The PDK used here is IHP SG13G2 with a modified .lib file: the timing, capacitance and power values were changed, while the .lef, .gds and wire RC files are unchanged. All results below are for the modified .lib, and differ from what the original PDK gives.

**src/rtl/wb_arbiter.sv**
```systemverilog
// -----------------------------------------------------------------------------
// wb_arbiter
//   Write-side master for the CPU register file. It merges two sources of
//   writes onto the single register-file write port:
//     * fixed-latency pipeline writebacks, which never wait and always win;
//     * long-latency (mul/div) results, buffered in a small in-order FIFO and
//       drained whenever the pipeline leaves the write port free.
//   It also keeps a pending-register scoreboard. Decode uses it to stall on
//   operands or destinations whose long-latency result is still outstanding.
//
// Ports
//   clk, rst                           clock (rising edge), async active-high reset
//   pipe_wen/pipe_rd/pipe_data         pipeline writeback (rd 0 = no write)
//   lu_issue/lu_issue_rd               long op issued: marks destination pending
//   lu_valid/lu_ready/lu_rd/lu_data    long result handshake (rd 0 = discarded)
//   dec_rs1/dec_rs2/dec_rd             decode register numbers
//   hazard                             decode must stall (combinational)
//   rf_wen/rf_rd/rf_wdata              registered register-file write port
//   pending                            scoreboard, bit n = x<n> awaiting result
//   fifo_count                         long-result FIFO occupancy
// -----------------------------------------------------------------------------
module wb_arbiter #(
  parameter int XLEN  = 32,
  parameter int DEPTH = 4
) (
  input  logic                       clk,
  input  logic                       rst,
  input  logic                       pipe_wen,
  input  logic [4:0]                 pipe_rd,
  input  logic [XLEN-1:0]            pipe_data,
  input  logic                       lu_issue,
  input  logic [4:0]                 lu_issue_rd,
  input  logic                       lu_valid,
  output logic                       lu_ready,
  input  logic [4:0]                 lu_rd,
  input  logic [XLEN-1:0]            lu_data,
  input  logic [4:0]                 dec_rs1,
  input  logic [4:0]                 dec_rs2,
  input  logic [4:0]                 dec_rd,
  output logic                       hazard,
  output logic                       rf_wen,
  output logic [4:0]                 rf_rd,
  output logic [XLEN-1:0]            rf_wdata,
  output logic [31:0]                pending,
  output logic [$clog2(DEPTH+1)-1:0] fifo_count
);

  localparam int PTR_W = $clog2(DEPTH);
  localparam int CNT_W = $clog2(DEPTH+1);

  // FIFO storage and control
  logic [XLEN-1:0]  mem_data_r [DEPTH];
  logic [4:0]       mem_rd_r   [DEPTH];
  logic [PTR_W-1:0] wr_ptr_r;
  logic [PTR_W-1:0] rd_ptr_r;
  logic [CNT_W-1:0] count_r;

  // Write port and scoreboard state
  logic             rf_wen_r;
  logic [4:0]       rf_rd_r;
  logic [XLEN-1:0]  rf_wdata_r;
  logic [31:0]      pending_r;

  // Per-cycle decisions
  logic             pipe_win_s;
  logic             accept_s;
  logic             push_s;
  logic             pop_s;
  logic [4:0]       head_rd_s;
  logic [XLEN-1:0]  head_data_s;
  logic [31:0]      set_mask_s;
  logic [31:0]      clr_mask_s;
  logic [31:0]      pending_nxt_s;
  logic [CNT_W-1:0] count_nxt_s;

  // No same-cycle pop credit: ready depends only on the registered count.
  assign lu_ready    = ~rst & (count_r < CNT_W'(DEPTH));
  assign accept_s    = lu_valid & lu_ready;
  // Results for x0 are consumed from the unit but never stored.
  assign push_s      = accept_s & (lu_rd != 5'd0);
  assign pipe_win_s  = pipe_wen & (pipe_rd != 5'd0);
  // The pop sees only the registered count, so a push into an empty FIFO
  // cannot be forwarded to the write port in the same cycle.
  assign pop_s       = ~pipe_win_s & (count_r != {CNT_W{1'b0}});
  assign head_rd_s   = mem_rd_r[rd_ptr_r];
  assign head_data_s = mem_data_r[rd_ptr_r];

  assign hazard = ((dec_rs1 != 5'd0) & pending_r[dec_rs1]) |
                  ((dec_rs2 != 5'd0) & pending_r[dec_rs2]) |
                  ((dec_rd  != 5'd0) & pending_r[dec_rd]);

  assign rf_wen     = rf_wen_r;
  assign rf_rd      = rf_rd_r;
  assign rf_wdata   = rf_wdata_r;
  assign pending    = pending_r;
  assign fifo_count = count_r;

  // Scoreboard masks: set on issue, clear on the pop that writes the register.
  always_comb begin
    set_mask_s = 32'd0;
    clr_mask_s = 32'd0;
    if (lu_issue && (lu_issue_rd != 5'd0)) begin
      set_mask_s[lu_issue_rd] = 1'b1;
    end else begin
      set_mask_s = 32'd0;
    end
    if (pop_s) begin
      clr_mask_s[head_rd_s] = 1'b1;
    end else begin
      clr_mask_s = 32'd0;
    end
    // Set is applied after clear so a re-issue on the popping edge wins.
    pending_nxt_s = ((pending_r & ~clr_mask_s) | set_mask_s) & 32'hFFFF_FFFE;
  end

  // Occupancy update; simultaneous push and pop leaves it unchanged.
  always_comb begin
    count_nxt_s = count_r;
    if (push_s && !pop_s) begin
      count_nxt_s = count_r + CNT_W'(1);
    end else if (pop_s && !push_s) begin
      count_nxt_s = count_r - CNT_W'(1);
    end else begin
      count_nxt_s = count_r;
    end
  end

  // FIFO payload storage; contents are qualified by the count, so no reset.
  always_ff @(posedge clk) begin
    if (push_s) begin
      mem_data_r[wr_ptr_r] <= lu_data;
      mem_rd_r[wr_ptr_r]   <= lu_rd;
    end
  end

  // FIFO pointers, occupancy and scoreboard state.
  always_ff @(posedge clk or posedge rst) begin
    if (rst) begin
      wr_ptr_r  <= {PTR_W{1'b0}};
      rd_ptr_r  <= {PTR_W{1'b0}};
      count_r   <= {CNT_W{1'b0}};
      pending_r <= 32'd0;
    end else begin
      // DEPTH is a power of two, so pointer overflow is the modulo wrap.
      if (push_s) begin
        wr_ptr_r <= wr_ptr_r + PTR_W'(1);
      end
      if (pop_s) begin
        rd_ptr_r <= rd_ptr_r + PTR_W'(1);
      end
      count_r   <= count_nxt_s;
      pending_r <= pending_nxt_s;
    end
  end

  // Register-file write port arbitration: pipeline first, then FIFO head.
  always_ff @(posedge clk or posedge rst) begin
    if (rst) begin
      rf_wen_r   <= 1'b0;
      rf_rd_r    <= 5'd0;
      rf_wdata_r <= {XLEN{1'b0}};
    end else if (pipe_win_s) begin
      rf_wen_r   <= 1'b1;
      rf_rd_r    <= pipe_rd;
      rf_wdata_r <= pipe_data;
    end else if (pop_s) begin
      rf_wen_r   <= 1'b1;
      rf_rd_r    <= head_rd_s;
      rf_wdata_r <= head_data_s;
    end else begin
      // Address and data hold; only the enable drops.
      rf_wen_r   <= 1'b0;
    end
  end

endmodule
```
**config.mk**
```make
export PLATFORM = ihp-sg13g2
export DESIGN_NAME = wb_arbiter
export DESIGN_NICKNAME = d
export VERILOG_FILES = /design/src/rtl/wb_arbiter.sv
export SDC_FILE = /design/constraint.sdc
export NUM_CORES = 1
export LEC_CHECK = 0
export ABC_AREA = 1
export BUFFER_PORTS_ARGS = -buffer_cell sg13g2_buf_4
export CAP_MARGIN = 30
export CORE_MARGIN = 25
export CORE_UTILIZATION = 44
export CTS_BUF_LIST = sg13g2_buf_2
export CTS_CLUSTER_SIZE = 4
export DETAILED_ROUTE_END_ITERATION = 10
export LIB_FILES = /design/modified/sg13g2_stdcell_typ_1p20V_25C.lib
export PLACE_DENSITY_LB_ADDON = 0.3
export SLEW_MARGIN = 25
export SYNTH_ARGS = -nofsm -noshare
export SYNTH_HDL_FRONTEND = slang
export SYNTH_SLANG_ARGS = --single-unit
export TNS_END_PERCENT = 5
```
**constraint.sdc**
```tcl
create_clock -name clk -period 4.17 [get_ports clk]
set_input_delay 0.417 -clock clk [delete_from_list [all_inputs] [get_ports clk]]
set_output_delay 0.417 -clock clk [all_outputs]
set_load 0.02 [all_outputs]
```
**ihp-sg13g2_excerpts/config.mk**
```make
# Some lines of ihp-sg13g2/config.mk
# The design's config.mk overrides what is set with ?=.
export DONT_USE_CELLS += \
sg13g2_lgcp_1 \
sg13g2_sighold \
sg13g2_slgcp_1 \
sg13g2_dfrbp_2
export IO_PLACER_V ?= Metal2
export IO_PLACER_H ?= Metal3
export MIN_ROUTING_LAYER    ?= Metal2
export MAX_ROUTING_LAYER    ?= Metal5
```
**ihp-sg13g2_excerpts/tech.lef**
```lef
# Some lines of ihp-sg13g2/lef/sg13g2_tech.lef
LAYER Metal1
  TYPE ROUTING ;
  DIRECTION HORIZONTAL ;
  PITCH 0.42 ;
  WIDTH 0.16 ;
END Metal1
LAYER Metal2
  TYPE ROUTING ;
  DIRECTION VERTICAL ;
  PITCH 0.48 ;
  WIDTH 0.20 ;
END Metal2
LAYER Metal3
  TYPE ROUTING ;
  DIRECTION HORIZONTAL ;
  PITCH 0.42 ;
  WIDTH 0.20 ;
END Metal3
LAYER Metal4
  TYPE ROUTING ;
  DIRECTION VERTICAL ;
  PITCH 0.48 ;
  WIDTH 0.20 ;
END Metal4
LAYER Metal5
  TYPE ROUTING ;
  DIRECTION HORIZONTAL ;
  PITCH 0.42 ;
  WIDTH 0.20 ;
END Metal5
# Some lines of ihp-sg13g2/lef/sg13g2_stdcell.lef
SITE CoreSite
  CLASS CORE ;
  SIZE 0.48 BY 3.78 ;
END CoreSite
```
**ihp-sg13g2_excerpts/setRC.tcl**
```tcl
# Some lines of ihp-sg13g2/setRC.tcl
# Resistance in kohm and capacitance in pF, per um of wire. Final timing uses extracted values instead.
set_layer_rc -layer Metal2 -resistance 2.53519E-03 -capacitance 1.69121E-04
set_layer_rc -layer Metal3 -resistance 1.54329E-03 -capacitance 1.82832E-04
set_layer_rc -layer Metal4 -resistance 6.31424E-04 -capacitance 1.66454E-04
set_layer_rc -layer Metal5 -resistance 6.84051E-04 -capacitance 8.57431E-05
set_wire_rc -signal -resistance 2.07259E-03 -capacitance 1.73072E-04
set_wire_rc -clock -resistance 2.48603E-03 -capacitance 1.44812E-04
```
**ihp-sg13g2_excerpts/modified/cells.lib**
```liberty
/* modified .lib: these are not the original PDK's values */
/* An excerpt, not the whole library; the values are the modified ones that the flow read. Cells:
   for some kinds of gate, the type with the most total area after synthesis (run 1). Some cells of
   the worst setup path after synthesis (run 1) are included. Some of that path's arcs have their
   delay table, with only the index points near the path's slews and loads. Further tables are
   examples, with their first few index points only. Other cells, attributes and tables are omitted.
   */
/* /design/modified/sg13g2_stdcell_typ_1p20V_25C.lib (modified) */
library (sg13g2_stdcell_typ_1p20V_25C) {
  delay_model : table_lookup;
  capacitive_load_unit (1,pf);
  leakage_power_unit : "1pW";
  time_unit : "1ns";
  voltage_unit : "1V";
  nom_voltage : 1.2;
  power_lut_template (POWER_7x7ds1) {
    variable_1 : input_transition_time;
    variable_2 : total_output_net_capacitance;
  }
  lu_table_template (TIMING_DELAY_7x7ds1) {
    variable_1 : input_net_transition;
    variable_2 : total_output_net_capacitance;
  }
  power_lut_template (passive_POWER_7x1ds1) {
    variable_1 : input_transition_time;
  }
  cell (sg13g2_a21oi_1) {
    area : 9.072;
    cell_leakage_power : 248.415;
    pin (Y) {
      direction : "output";
      function : "!((A1*A2)+B1)";
      timing () {
        related_pin : "A1";
        timing_sense : negative_unate;
        timing_type : combinational;
        cell_rise (TIMING_DELAY_7x7ds1) {
          index_1 ("0.0186, 0.0966");
          index_2 ("0.001, 0.0234, 0.039");
          values ( \
            "0.055354, 0.21087, 0.317108", \
            "0.0857244, 0.249171, 0.35591" \
          );
        }
      }
    }
    pin (A1) {
      direction : "input";
      capacitance : 0.00259197;
    }
    pin (A2) {
      direction : "input";
      capacitance : 0.00262256;
    }
    pin (B1) {
      direction : "input";
      capacitance : 0.00247533;
    }
  }
  cell (sg13g2_and2_1) {
    area : 9.072;
    cell_leakage_power : 306.87;
    pin (X) {
      direction : "output";
      function : "(A*B)";
      timing () {
        related_pin : "A";
        timing_sense : positive_unate;
        timing_type : combinational;
        cell_rise (TIMING_DELAY_7x7ds1) {
          index_1 ("0.0186, 0.0966, 0.174");
          index_2 ("0.001, 0.0234");
          values ( \
            "0.0464082, 0.0945574", \
            "0.068941, 0.117772", \
            "0.0837277, 0.133136" \
          );
        }
      }
    }
    pin (A) {
      direction : "input";
      capacitance : 0.00203405;
    }
    pin (B) {
      direction : "input";
      capacitance : 0.0020289;
    }
  }
  cell (sg13g2_buf_2) {
    area : 9.072;
    pin (X) {
      direction : "output";
      function : "A";
      timing () {
        related_pin : "A";
        timing_sense : positive_unate;
        timing_type : combinational;
        cell_rise (TIMING_DELAY_7x7ds1) {
          index_1 ("0.0186, 0.0966");
          index_2 ("0.001, 0.0468");
          values ( \
            "0.0549469, 0.123678", \
            "0.0916382, 0.161429" \
          );
        }
      }
    }
    pin (A) {
      direction : "input";
      capacitance : 0.00230495;
    }
  }
  cell (sg13g2_buf_8) {
    area : 23.5872;
    cell_leakage_power : 1226.06;
    pin (X) {
      direction : "output";
      function : "A";
    }
    pin (A) {
      direction : "input";
      capacitance : 0.00753789;
    }
  }
  cell (sg13g2_dfrbpq_1) {
    area : 48.9888;
    cell_leakage_power : 658.566;
    pin (Q) {
      direction : "output";
      function : "IQ";
      timing () {
        related_pin : "CLK";
        timing_sense : non_unate;
        timing_type : rising_edge;
        cell_rise (TIMING_DELAY_7x7ds1) {
          index_1 ("0.0186, 0.0966");
          index_2 ("0.001, 0.0234, 0.039");
          values ( \
            "0.140681, 0.1994, 0.238385", \
            "0.174495, 0.233732, 0.272821" \
          );
        }
      }
    }
    pin (CLK) {
      direction : "input";
      capacitance : 0.00324053;
      internal_power () {
        rise_power (passive_POWER_7x1ds1) {
          index_1 ("0.0186, 0.0966");
          values ( \
            "0.0118201, 0.0114067" \
          );
        }
      }
    }
    pin (D) {
      direction : "input";
      capacitance : 0.00166096;
    }
    pin (RESET_B) {
      direction : "input";
      capacitance : 0.00595139;
    }
    ff (IQ,IQN) {
      clear : "RESET_B'";
      clocked_on : "CLK";
      next_state : "D";
    }
  }
  cell (sg13g2_inv_1) {
    area : 5.4432;
    cell_leakage_power : 129.787;
    pin (Y) {
      direction : "output";
      function : "!(A)";
      timing () {
        related_pin : "A";
        timing_sense : negative_unate;
        timing_type : combinational;
        cell_rise (TIMING_DELAY_7x7ds1) {
          index_1 ("0.0186, 0.0966, 0.174");
          index_2 ("0.001, 0.0234, 0.039");
          values ( \
            "0.0156292, 0.0645216, 0.0973841", \
            "0.0302734, 0.096808, 0.13098", \
            "0.0375891, 0.122383, 0.16054" \
          );
        }
      }
    }
    pin (A) {
      direction : "input";
      capacitance : 0.00275275;
    }
  }
  cell (sg13g2_mux2_1) {
    area : 18.144;
    cell_leakage_power : 544.409;
    pin (X) {
      direction : "output";
      function : "(!S*A0)+(S*A1)";
      timing () {
        related_pin : "A0";
        timing_sense : positive_unate;
        timing_type : combinational;
        cell_rise (TIMING_DELAY_7x7ds1) {
          index_1 ("0.0186, 0.0966, 0.174");
          index_2 ("0.001, 0.0234, 0.039");
          values ( \
            "0.0948702, 0.179673, 0.232977", \
            "0.137516, 0.222718, 0.276138", \
            "0.166536, 0.252811, 0.306403" \
          );
        }
      }
    }
    pin (A0) {
      direction : "input";
      capacitance : 0.00291958;
    }
    pin (A1) {
      direction : "input";
      capacitance : 0.00302884;
    }
    pin (S) {
      direction : "input";
      capacitance : 0.00530283;
    }
  }
  cell (sg13g2_nand2_1) {
    area : 7.2576;
    cell_leakage_power : 186.865;
    pin (Y) {
      direction : "output";
      function : "!(A*B)";
      timing () {
        related_pin : "B";
        timing_sense : negative_unate;
        timing_type : combinational;
        cell_rise (TIMING_DELAY_7x7ds1) {
          index_1 ("0.0186, 0.0966");
          index_2 ("0.001, 0.0234");
          values ( \
            "0.0262143, 0.0893346", \
            "0.0517142, 0.132138" \
          );
        }
        cell_fall (TIMING_DELAY_7x7ds1) {
          index_1 ("0.0186, 0.0966");
          index_2 ("0.001, 0.0234");
          values ( \
            "0.0347103, 0.126893", \
            "0.0590975, 0.163409" \
          );
        }
      }
      internal_power () {
        related_pin : "B";
        rise_power (POWER_7x7ds1) {
          index_1 ("0.0186, 0.0966");
          index_2 ("0.001, 0.0234, 0.039");
          values ( \
            "0.00201406, 0.00216639, 0.00214091", \
            "0.00185655, 0.00202584, 0.0020312" \
          );
        }
      }
    }
    pin (A) {
      direction : "input";
      capacitance : 0.00236646;
    }
    pin (B) {
      direction : "input";
      capacitance : 0.00244206;
    }
  }
  cell (sg13g2_nand3_1) {
    area : 9.072;
    pin (Y) {
      direction : "output";
      function : "!(A*B*C)";
      timing () {
        related_pin : "B";
        timing_sense : negative_unate;
        timing_type : combinational;
        cell_rise (TIMING_DELAY_7x7ds1) {
          index_1 ("0.0186, 0.0966");
          index_2 ("0.001, 0.0234");
          values ( \
            "0.0292418, 0.0921643", \
            "0.0564765, 0.135059" \
          );
        }
        cell_fall (TIMING_DELAY_7x7ds1) {
          index_1 ("0.0186, 0.0966, 0.174");
          index_2 ("0.001, 0.0234");
          values ( \
            "0.0527817, 0.186757", \
            "0.0785079, 0.220834", \
            "0.0954725, 0.252065" \
          );
        }
      }
    }
    pin (A) {
      direction : "input";
      capacitance : 0.00236141;
    }
    pin (B) {
      direction : "input";
      capacitance : 0.00246778;
    }
    pin (C) {
      direction : "input";
      capacitance : 0.00244292;
    }
  }
  cell (sg13g2_nor2_1) {
    area : 7.2576;
    cell_leakage_power : 158.384;
    pin (Y) {
      direction : "output";
      function : "!(A+B)";
      timing () {
        related_pin : "B";
        timing_sense : negative_unate;
        timing_type : combinational;
        cell_fall (TIMING_DELAY_7x7ds1) {
          index_1 ("0.0186, 0.0966, 0.174");
          index_2 ("0.001, 0.0234, 0.039");
          values ( \
            "0.0201836, 0.0678414, 0.0995541", \
            "0.0397408, 0.110199, 0.144616", \
            "0.0501801, 0.141824, 0.182333" \
          );
        }
      }
    }
    pin (A) {
      direction : "input";
      capacitance : 0.00240214;
    }
    pin (B) {
      direction : "input";
      capacitance : 0.00230606;
    }
  }
  cell (sg13g2_o21ai_1) {
    area : 9.072;
    cell_leakage_power : 174.763;
    pin (Y) {
      direction : "output";
      function : "!((A1+A2)*B1)";
      timing () {
        related_pin : "A1";
        timing_sense : negative_unate;
        timing_type : combinational;
        cell_rise (TIMING_DELAY_7x7ds1) {
          index_1 ("0.0186, 0.0966");
          index_2 ("0.001, 0.0234");
          values ( \
            "0.0568153, 0.190083", \
            "0.0810461, 0.217627" \
          );
        }
      }
      internal_power () {
        related_pin : "B1";
        rise_power (POWER_7x7ds1) {
          index_1 ("0.0186, 0.0966");
          index_2 ("0.001, 0.0234, 0.039");
          values ( \
            "0.00201958, 0.00263202, 0.00262293", \
            "0.00183669, 0.00235055, 0.00239703" \
          );
        }
      }
    }
    pin (A1) {
      direction : "input";
      capacitance : 0.003911;
    }
    pin (A2) {
      direction : "input";
      capacitance : 0.0038751;
    }
    pin (B1) {
      direction : "input";
      capacitance : 0.00372317;
    }
  }
  cell (sg13g2_tiehi) {
    area : 7.2576;
    cell_leakage_power : 69.0987;
    pin (L_HI) {
      direction : "output";
      function : "1";
    }
  }
  cell (sg13g2_xnor2_1) {
    area : 14.5152;
    cell_leakage_power : 237.616;
    pin (Y) {
      direction : "output";
      function : "!(A^B)";
      timing () {
        related_pin : "A";
        timing_sense : non_unate;
        timing_type : combinational;
        cell_rise (TIMING_DELAY_7x7ds1) {
          index_1 ("0.0186, 0.0966, 0.174");
          index_2 ("0.001, 0.0234");
          values ( \
            "0.0478686, 0.164045", \
            "0.0721053, 0.192353", \
            "0.0871615, 0.216803" \
          );
        }
      }
    }
    pin (A) {
      direction : "input";
      capacitance : 0.00579044;
    }
    pin (B) {
      direction : "input";
      capacitance : 0.00524096;
    }
  }
}
```
# results with the modified .lib
Yosys cells after proc, flatten, opt, wreduce, memory -nomap -nowiden
Memory sizes are Yosys's and may differ from the RTL's. Cells that the tools add are included.

Add/subtract/negate cells: 4. Bitwise logic cells: 15. Reductions and logical operators: 16. Order comparisons: 8. Multiplexer cells: 22.

Operators by type and width (number): two-way mux 32 bit (4); AND 32 bit (1); inverter 32 bit (1); bitwise OR 32 bit (1); less-than comparator 5 x 6 -> 1 bit (second input constant) (5); nonzero test 5 bit (6); binary-select mux 1 bit (select 5 bit) (3); demux 1 bit (select 5 bit) (2); >= comparator 5 x 1 -> 1 bit (second input constant) (2); two-way mux 5 bit (2); two-way mux 1 bit (9); AND 1 bit (8); two-way mux 3 bit (2); logical AND 1 bit (5); adder 2 x 1 -> 2 bit (second input constant) (2); nonzero test 2 bit (2); adder 3 x 1 -> 3 bit (second input constant) (1); less-than comparator 3 bit (second input constant) (1); nonzero test 3 bit (1); subtractor 3 x 1 -> 3 bit (second input constant) (1); zero test 1 bit (2); inverter 1 bit (2); bitwise OR 1 bit (2).

Input port bits: 99. Memories: 2. Output and inout bits: 75. Bits in writable memories: 148. Word-level logic and storage cells: 74. Flip-flop bits (word level): 76.

Memory list: mem_data_r (words 4, width 32, read ports 1, clocked after Yosys merged registers in 0, wr ports 1, line 52) `logic [XLEN-1:0] mem_data_r [DEPTH];`; mem_rd_r (words 4, width 5, read ports 1, clocked after Yosys merged registers in 0, wr ports 1, line 53) `logic [4:0] mem_rd_r [DEPTH];`.

Depth between registers and ports, before layout
Gate-level depths: netlist (run 1). An unclocked memory read counts as a cell.

Depth after elaboration: 9. Gate-level depth with buffers: 13. Mapped depth without buffers: 12.

Least setup slack after synthesis (run 1)
OpenSTA, ideal clock, no wires.

Kind: input port to output port. From: input port dec_rs2[2]. To: output port hazard. Buffers on the path: 2. Required time: 3.753 ns. Setup slack: 2.687 ns. Data arrival time: 1.066 ns. Stages: 11. Cell sequence: buf_4 -> buf_2 -> nand2_1 -> nand3_1 -> nand3_1 -> nand2_1 -> nand2_1 -> nor2b_1 -> nor2_1 -> nor2_1 -> nand2_1.

Longest elaborated chain between the ends: 5. Elaborated cells between the ends (all ways): 6. Classes of those cells: mux (2); bitwise (3); reduce/logical (1).

RTL lines: start, declared (line 38) `input logic [4:0] dec_rs2,`; binary-select mux 1 bit (select 5 bit) (line 89) `((dec_rs2 != 5'd0) & pending_r[dec_rs2]) |`; two-way mux 1 bit (implied by the code) (line 89); AND 1 bit (*) (line 89); bitwise OR 1 bit (*) (line 88) `assign hazard = ((dec_rs1 != 5'd0) & pending_r[dec_rs1]) |`; bitwise OR 1 bit (*) (line 89); end, declared (line 40) `output logic hazard,`.

Mark *: on every way between the ends. The rest lies on a longest branch, timed or not. The select of a mux whose other input is x is not followed.

Worst setup path after layout (run 1)
Same ends and word-level chain as after synthesis.

Cells and area after synthesis (run 1), for the excerpt's cell types
Instances and area: dfrbpq_1 (number 224, area of all instances 10973.5 sq um); nand2_1 (number 346, area of all instances 2511.1 sq um); o21ai_1 (number 194, area of all instances 1760.0 sq um); nand3_1 (number 117, area of all instances 1061.4 sq um); nor2_1 (number 111, area of all instances 805.6 sq um); a21oi_1 (number 82, area of all instances 743.9 sq um); inv_1 (number 130, area of all instances 707.6 sq um); buf_8 (number 22, area of all instances 518.9 sq um); buf_2 (number 34, area of all instances 308.4 sq um); and2_1 (number 24, area of all instances 217.7 sq um); xnor2_1 (number 5, area of all instances 72.6 sq um); mux2_1 (number 1, area of all instances 18.1 sq um); tiehi (number 1, area of all instances 7.3 sq um); types not in the excerpt (20) (number 158, area of all instances 1642.4 sq um); all cells (number 1449, area of all instances 21348.6 sq um).

Worst setup path after synthesis (run 1), arc by arc
OpenSTA, ideal clock, no wires.

Kind: input port to output port. Arrival at the input port: 0.4170 ns.

Arcs: buf_4 (timing arc A -> X, edges rise -> rise, input slew 0.0000 ns, fanout 7, load capacitance 0.0201 pF, cell delay 0.0749 ns); buf_2 (timing arc A -> X, edges rise -> rise, input slew 0.0358 ns, fanout 10, load capacitance 0.0265 pF, cell delay 0.1015 ns); nand2_1 (timing arc B -> Y, edges rise -> fall, input slew 0.0637 ns, fanout 1, load capacitance 0.0024 pF, cell delay 0.0549 ns); nand3_1 (timing arc B -> Y, edges fall -> rise, input slew 0.0309 ns, fanout 1, load capacitance 0.0026 pF, cell delay 0.0381 ns); nand3_1 (timing arc B -> Y, edges rise -> fall, input slew 0.0363 ns, fanout 1, load capacitance 0.0024 pF, cell delay 0.0668 ns); nand2_1 (timing arc B -> Y, edges fall -> rise, input slew 0.0475 ns, fanout 1, load capacitance 0.0024 pF, cell delay 0.0400 ns); nand2_1 (timing arc A -> Y, edges rise -> fall, input slew 0.0289 ns, fanout 1, load capacitance 0.0022 pF, cell delay 0.0382 ns); nor2b_1 (timing arc A -> Y, edges fall -> rise, input slew 0.0274 ns, fanout 1, load capacitance 0.0024 pF, cell delay 0.0424 ns); nor2_1 (timing arc B -> Y, edges rise -> fall, input slew 0.0372 ns, fanout 1, load capacitance 0.0024 pF, cell delay 0.0282 ns); nor2_1 (timing arc A -> Y, edges fall -> rise, input slew 0.0206 ns, fanout 1, load capacitance 0.0024 pF, cell delay 0.0467 ns); nand2_1 (timing arc A -> Y, edges rise -> fall, input slew 0.0358 ns, fanout 1, load capacitance 0.0200 pF, cell delay 0.1172 ns).

Data arrival time: 1.0659 ns. Required time: 3.7530 ns. Setup slack: 2.6871 ns.

# results with the modified .lib
==> run summary, run 1 <==
Post-Syn Area per Cell: 14.73 sq um
Failing checks: fanout limit
Worst Path Arrival: 1.44 ns
Power Dens Cells: 347.3 mW/mm^2
Vert. Die Dim: 270.3 microns
Synth top area cells: dfrbpq_1 51%, nand2_1 12%, o21ai_1 8.2%, nand3_1 5.0%, nor2_1 3.8%
Endpoints failing hold: 0
Clock Path Buffers: 3
Postcts setup bufs: 0
Root Driver: buf_2
Vias in the first global route: 10790
Layout area overhead: 18.93%
Gate power share: 0.314
NumNets Final: 1969
CTS tree: done
Final wirelength: 47530 microns
Finished Core Util: 0.5360
Crit-path max FO: 8
CP dominant cell by count: nor2_1
GRT overflow: 0
Post-synth top flop: dfrbpq_1
I/O Pins: 174
MaxCap Viol Count: 0
TritonCTS Buffers: 80
Fraction of layout cells with a size suffix above 1: 0.1543
Syn Inst Count: 1449
Average wire per standard cell: 25.12 microns
Drt initial violations: 755
Largest net degree at the start of global routing: 17
Commonest non-fill, non-tap cell in the layout: nand2_1
# diodes: 0
Hold crit path type: in2reg
Drt drc: 0
Post-synth cell types: 33
Worst-Margin Slew: 0.3791 ns
Post-route setup slack: 2.313 ns
Synth Cell Area: 0.02135 sq mm
DRT Pass-1 Iters: 5
Top-area cell type share of the netlist area: 0.5140
TNS Setup: 0 ns
I/O Buffers: 172
Slowest CP cell: buf_1
First-pass GRT wire length: 73420 microns
GPL Wtd Cong: 0.5463
Initial antenna violation count: 0
Post-layout instance area: 0.02539 sq mm
Cell Chain, Critical Path: buf_4 -> buf_1 -> buf_1 -> nor2_1 -> nor3_1 -> nor3_1 -> nor2_1 -> nand2_1 -> nor2b_1 -> nor2_1 -> nor2_1 -> nand2_1 -> buf_4
# Taps: 0
Final clock skew: 0.02092 ns
CTS resizes: 0
Yosys warning count: 1
FF-to-FF End: rf_wdata[9]$_DFFE_PP0P_
RSZ-0062 raised after global routing: false
R2r setup slk: 2.55 ns
Max Clock Freq: 538.5 MHz
Clock group share of total power: 0.116
Peak supply drop: 12.12 mV
R2R cell count: 10
CP peak stage delay: 0.18 ns
Leakage: 1918 nW
Critical Path End: hazard
DR vias: 10510
P_int: 6.257 mW
Clk Latency, worst-skew pair: 0.45 ns
DR vias/cell: 5.554
Dpl ws: 2.163 ns
Status: complete, but fails checks
Placed cell area: 0.02453 sq mm
Startpoint types: input pin
H-tree depth: 4
Register area share after synthesis: 0.5140
GRT Util Overall: 0.08564
Worst slew margin: 0.8488
Share of power burned in registers: 0.570
# hold bufs at CTS: 0
Worst r2r src: rd_ptr_r[0]$_DFFE_PP0P_
Switching pwr: 2.558 mW
Setup crit start: dec_rs2[2]
Remaining antenna violation count: 0
Pins over their fanout limit: 1
Starting Density: 0.4507
Setup Crit Path Kind: in2out
Yosys top cell by area: dfrbpq_1
Die ar.: 0.07305 sq mm
Worst path required time: 3.75 ns
Clock Pin Slew Worst Setup and Hold Paths: 0.05 ns
Clock Sink Count: 224
Switching share of power: 0.2901
FP Rows: 57
HPWL after DPL: 38010 microns
Seq cells post-synth: 224
Pins Over Slew Limit: 0
Core ar.: 0.04737 sq mm
Die Wd: 270.3 microns
Setup crit end kind: output port
Final Setup Violations: 0
Fin crit period: 1.857 ns
Tcrit/Tclk final: 0.4454
Leading cell types in the layout, fill and taps excluded: 346 x nand2_1, 224 x dfrbpq_1, 194 x o21ai_1
-- logic make-up after synthesis --
family	Yosys count	share of synthesized area
compound gates	316	0.1378
xor+xnor	5	0.003400
buf+inv	235	0.09485
flops	224	0.5140
mux	1	0.0008499
other cells	2	0.0006799
simple gates	666	0.2484
-- synthesized netlist by cell type (4+ instances only) --
master and n:
nand2_1 346, dfrbpq_1 224, o21ai_1 194, inv_1 130, nand3_1 117, nor2_1 111
a21oi_1 82, a22oi_1 38, buf_2 34, buf_1 25, and2_1 24, buf_8 22
buf_4 15, nor2_2 13, nor3_1 13, nand2_2 12, nand2b_1 10, nor2b_1 7
xnor2_1 5, inv_2 4, inv_4 4, nand4_1 4
-- critical path: cells and delay by family --
kind | cells | cell delay, ns
and+or+nand+nor | 9 | 0.54
buffers and inverters | 4 | 0.48
-- through the flow --
stage               hold WS [ns]  power [mW]  std cells
CTS                       0.1069       8.848       1892
global placement          0.2491       7.771       1788
detailed placement        0.2520       7.845       1788
finish                    0.1343       8.818       1892
floorplan                 0.2403       6.775       1596
global route             0.02961       9.354       1892
-- cell type report --
cell class	count	area, sq um
clock buffer	81	734.8
inverter	139	798.3
multi-input combinational	988	8337
sequential	224	10970
fill	2803	21980
tie	149	1081
timing repair buffer	288	3339
clock inverter	23	127.0
-- worst min-delay path by stage --
| stage | from | slack, ns | to | depth (start not counted) |
|---|---|---|---|---|
| after global placement | mem_data_r[2][14]$_DFFE_PP_ | 0.25 | mem_data_r[2][14]$_DFFE_PP_ | 2 |
| after global routing | pipe_data[3] | 0.03 | rf_wdata[3]$_DFFE_PP0P_ | 3 |
| after floorplan | mem_data_r[2][14]$_DFFE_PP_ | 0.24 | mem_data_r[2][14]$_DFFE_PP_ | 2 |
| final | lu_data[24] | 0.13 | mem_data_r[2][24]$_DFFE_PP_ | 3 |
| after detailed placement | mem_data_r[1][29]$_DFFE_PP_ | 0.25 | mem_data_r[1][29]$_DFFE_PP_ | 2 |
| after CTS | lu_data[24] | 0.11 | mem_data_r[2][24]$_DFFE_PP_ | 3 |
-- metal layers --
| layer | GRT usage | up-vias | wire (microns) |
|---|---|---|---|
| Metal5 | 0 | - | 0 |
| Metal4 | 0.0008850 | 0 | 1255 |
| Metal3 | 0.1399 | 217 | 21750 |
| Metal2 | 0.2087 | 4712 | 24520 |
| Metal1 | - | 5579 | - |
-- flip-flops by register name, summed over array words and instances (netlist names) --
| register | count |
|---|---|
| mem_data_r | 128 |
| rd_ptr_r | 2 |
| wr_ptr_r | 2 |
| rf_wen | 1 |
| rf_rd | 5 |
| rf_wdata | 32 |
| mem_rd_r | 20 |
| pending | 31 |
| fifo_count | 3 |
-- power groups by stage --
stage               Sequential [mW]  Combinational (mW)  Clock (mW)
finish                         5.02                2.77        1.02
global route                   5.10                3.11        1.14
CTS                            5.03                2.79        1.03
detailed placement             5.07                2.78           0
global placement               5.06                2.71           0
floorplan                      5.07                1.71           0
Note: power is estimated with default switching activity, not from simulation.
==> run 2, diff against run 1 <==
==> constraint.sdc (replaced) <==
create_clock -name clk -period 1.7 [get_ports clk]
set_input_delay 0.17 -clock clk [delete_from_list [all_inputs] [get_ports clk]]
set_output_delay 0.17 -clock clk [all_outputs]
set_load 0.02 [all_outputs]
# results with the modified .lib
==> run 2 against run 1 <==
The run still ends with fanout limit unresolved. Critical path depth fell by 3. Sequential share of layout area fell by 2.9 points. Clock power rose to 2.7 times the previous value. Cell count rose by 6.3%. Die area did not move. Clock skew rose by 0.016 ns. Highest routed layer is now Metal5.
==> run summary, run 2 (synthesis results as in run 1) <==
Status: complete, but fails checks
Failing checks: fanout limit
Endpoints failing hold: 0
RSZ-0062 raised after global routing: true
# diodes: 0
Worst Path Arrival: 1.88 ns
Fraction of layout cells with a size suffix above 1: 0.1650
Commonest non-fill, non-tap cell in the layout: nand2_1
Fin crit period: 1.562 ns
Starting Density: 0.4507
GPL Wtd Cong: 0.5529
Die ar.: 0.07305 sq mm
Clock group share of total power: 0.124
Die Wd: 270.3 microns
Metal4 routed WL: 1545 microns
Worst slew margin: 0.8382
P_int: 15.74 mW
Gate power share: 0.319
First-pass GRT wire length: 76670 microns
Remaining antenna violation count: 0
Max reg flops: 128
Metal3 WL: 22180 microns
Clock Pin Slew Worst Setup and Hold Paths: 0.05 ns
CTS tree: done
Non-Filler Instances: 2012
Final hold slack: 0.07676 ns
Worst path required time: 2.02 ns
Setup crit end kind: flip-flop
Number of fill cells: 2591
GRT overflow: 0
HPWL after DPL: 39020 microns
Metal2 wire length: 26160 microns
Dpl ws: 0.2893 ns
Worst r2r src: fifo_count[2]$_DFFE_PP0P_
Drt drc: 0
Power Dens Cells: 813.0 mW/mm^2
Switching pwr: 6.371 mW
Multi-input gate area: 0.008341 sq mm
Average wire per standard cell: 24.80 microns
Peak supply drop: 12.82 mV
Pins over their fanout limit: 1
Inst Count DP: 1802
Post-route setup slack: 0.1375 ns
TNS Setup: 0 ns
# Taps: 0
Core ar.: 0.04737 sq mm
TritonCTS Buffers: 82
MaxCap Viol Count: 0
Setup Crit Path Kind: reg2reg
Share of power burned in registers: 0.557
Clock Sink Count: 224
NumNets Final: 2074
Worst-Margin Slew: 0.4056 ns
Layout area overhead: 27.38%
Hold_sp: lu_issue_rd[3]
Final wirelength: 49900 microns
Vert. Die Dim: 270.3 microns
H-tree depth: 4
GRT Util Overall: 0.08910
Register area: 0.01098 sq mm
I/O Pins: 174
DRT Pass-1 Iters: 4
Leading cell types in the layout, fill and taps excluded: 346 x nand2_1, 223 x dfrbpq_1, 194 x o21ai_1
Final Setup Violations: 0
Hold crit path type: in2reg
Initial antenna violation count: 0
Final clock skew: 0.03728 ns
Tcrit/Tclk final: 0.9191
Max Clock Freq: 640.0 MHz
Startpoint types: flip-flop
DR vias/cell: 5.550
Clk Latency, worst-skew pair: 0.45 ns
Vias in the first global route: 11410
Leakage: 1877 nW
Switching share of power: 0.2881
Crit-path max FO: 8
Top sig layer: Metal5
I/O Buffers: 172
Drt initial violations: 616
Reg with most FFs: mem_data_r
Root Driver: buf_2
Largest net degree at the start of global routing: 17
FP Rows: 57
Setup crit start: fifo_count[2]$_DFFE_PP0P_
Clock Path Buffers: 3
Pins Over Slew Limit: 0
DR vias: 11170
[run 2: changes by cell type in the layout (fill, tap and decap cells not counted), sizes merged]
cell | before | now
inv | 162 | 163
buf | 369 | 400
dlygate4sd3 | 0 | 88
[run 2: per-layer routing]
metal / up-vias / track usage
Metal1: 5812 / -
Metal2: 5068 / 0.2196
Metal3: 285 / 0.1438
Metal4: 2 / 0.0007080
Metal5: - / 0
[run 2: what timing repair did]
item	in CTS	in global routing
setup buffers	0	1
hold buffers	83	5
gates resized for setup	0	6
endpoints found under the hold margin	211	11
endpoints found under the setup margin	0	26
[run 2: critical path: stages (launching register included)]
cell and delay (ns):
dfrbpq_1 0.19, nor2_2 0.07, nand2_1 0.05, dlygate4sd3_1 0.38, nor2_2 0.12, inv_4 0.05, nor3_2 0.08, buf_1 0.20
buf_1 0.20, nor2_1 0.05, a21oi_1 0.09
[run 2: layout make-up]
type,count,share of cell area
tie cells,149,0.03976
clock inverters,24,0.004804
flip-flops and latches,224,0.4036
clock buffers,97,0.03236
inverters,139,0.02935
repair buffers,391,0.1835
multi-input cells,988,0.3067
[run 2: worst paths after layout]
kind	slack, ns	to	cells past startpoint
max in group asynchronous	0.71	rf_wdata[8]$_DFFE_PP0P_	5
setup reg to reg	0.14	mem_data_r[3][27]$_DFFE_PP_	10
hold / removal	0.08	pending[30]$_DFF_PP0_	4
setup / recovery	0.14	mem_data_r[3][27]$_DFFE_PP_	10
hold reg to reg	0.26	mem_data_r[2][22]$_DFFE_PP_	2
min in group asynchronous	0.45	pending[9]$_DFF_PP0_	3
[run 2: power by group through the flow]
stage                     Sequential [mW]  Clock, mW  Combinational, mW
final                                12.3       2.74               7.06
after global routing                 12.5       3.02               7.84
after CTS                            12.3       2.74               7.05
after detailed placement             12.4          0               6.88
after global placement               12.4          0               6.73
after floorplan                      12.4          0               4.19
[run 2: stage by stage]
| step | power (mW) | area [sq um] | utilization |
|---|---|---|---|
| after global placement | 19.11 | 24710 | 0.5217 |
| final | 22.11 | 27200 | 0.5742 |
| after floorplan | 16.62 | 22420 | - |
| after CTS | 22.12 | 27080 | 0.5717 |
| after global routing | 23.38 | 27200 | 0.5742 |
| after detailed placement | 19.30 | 24710 | 0.5217 |
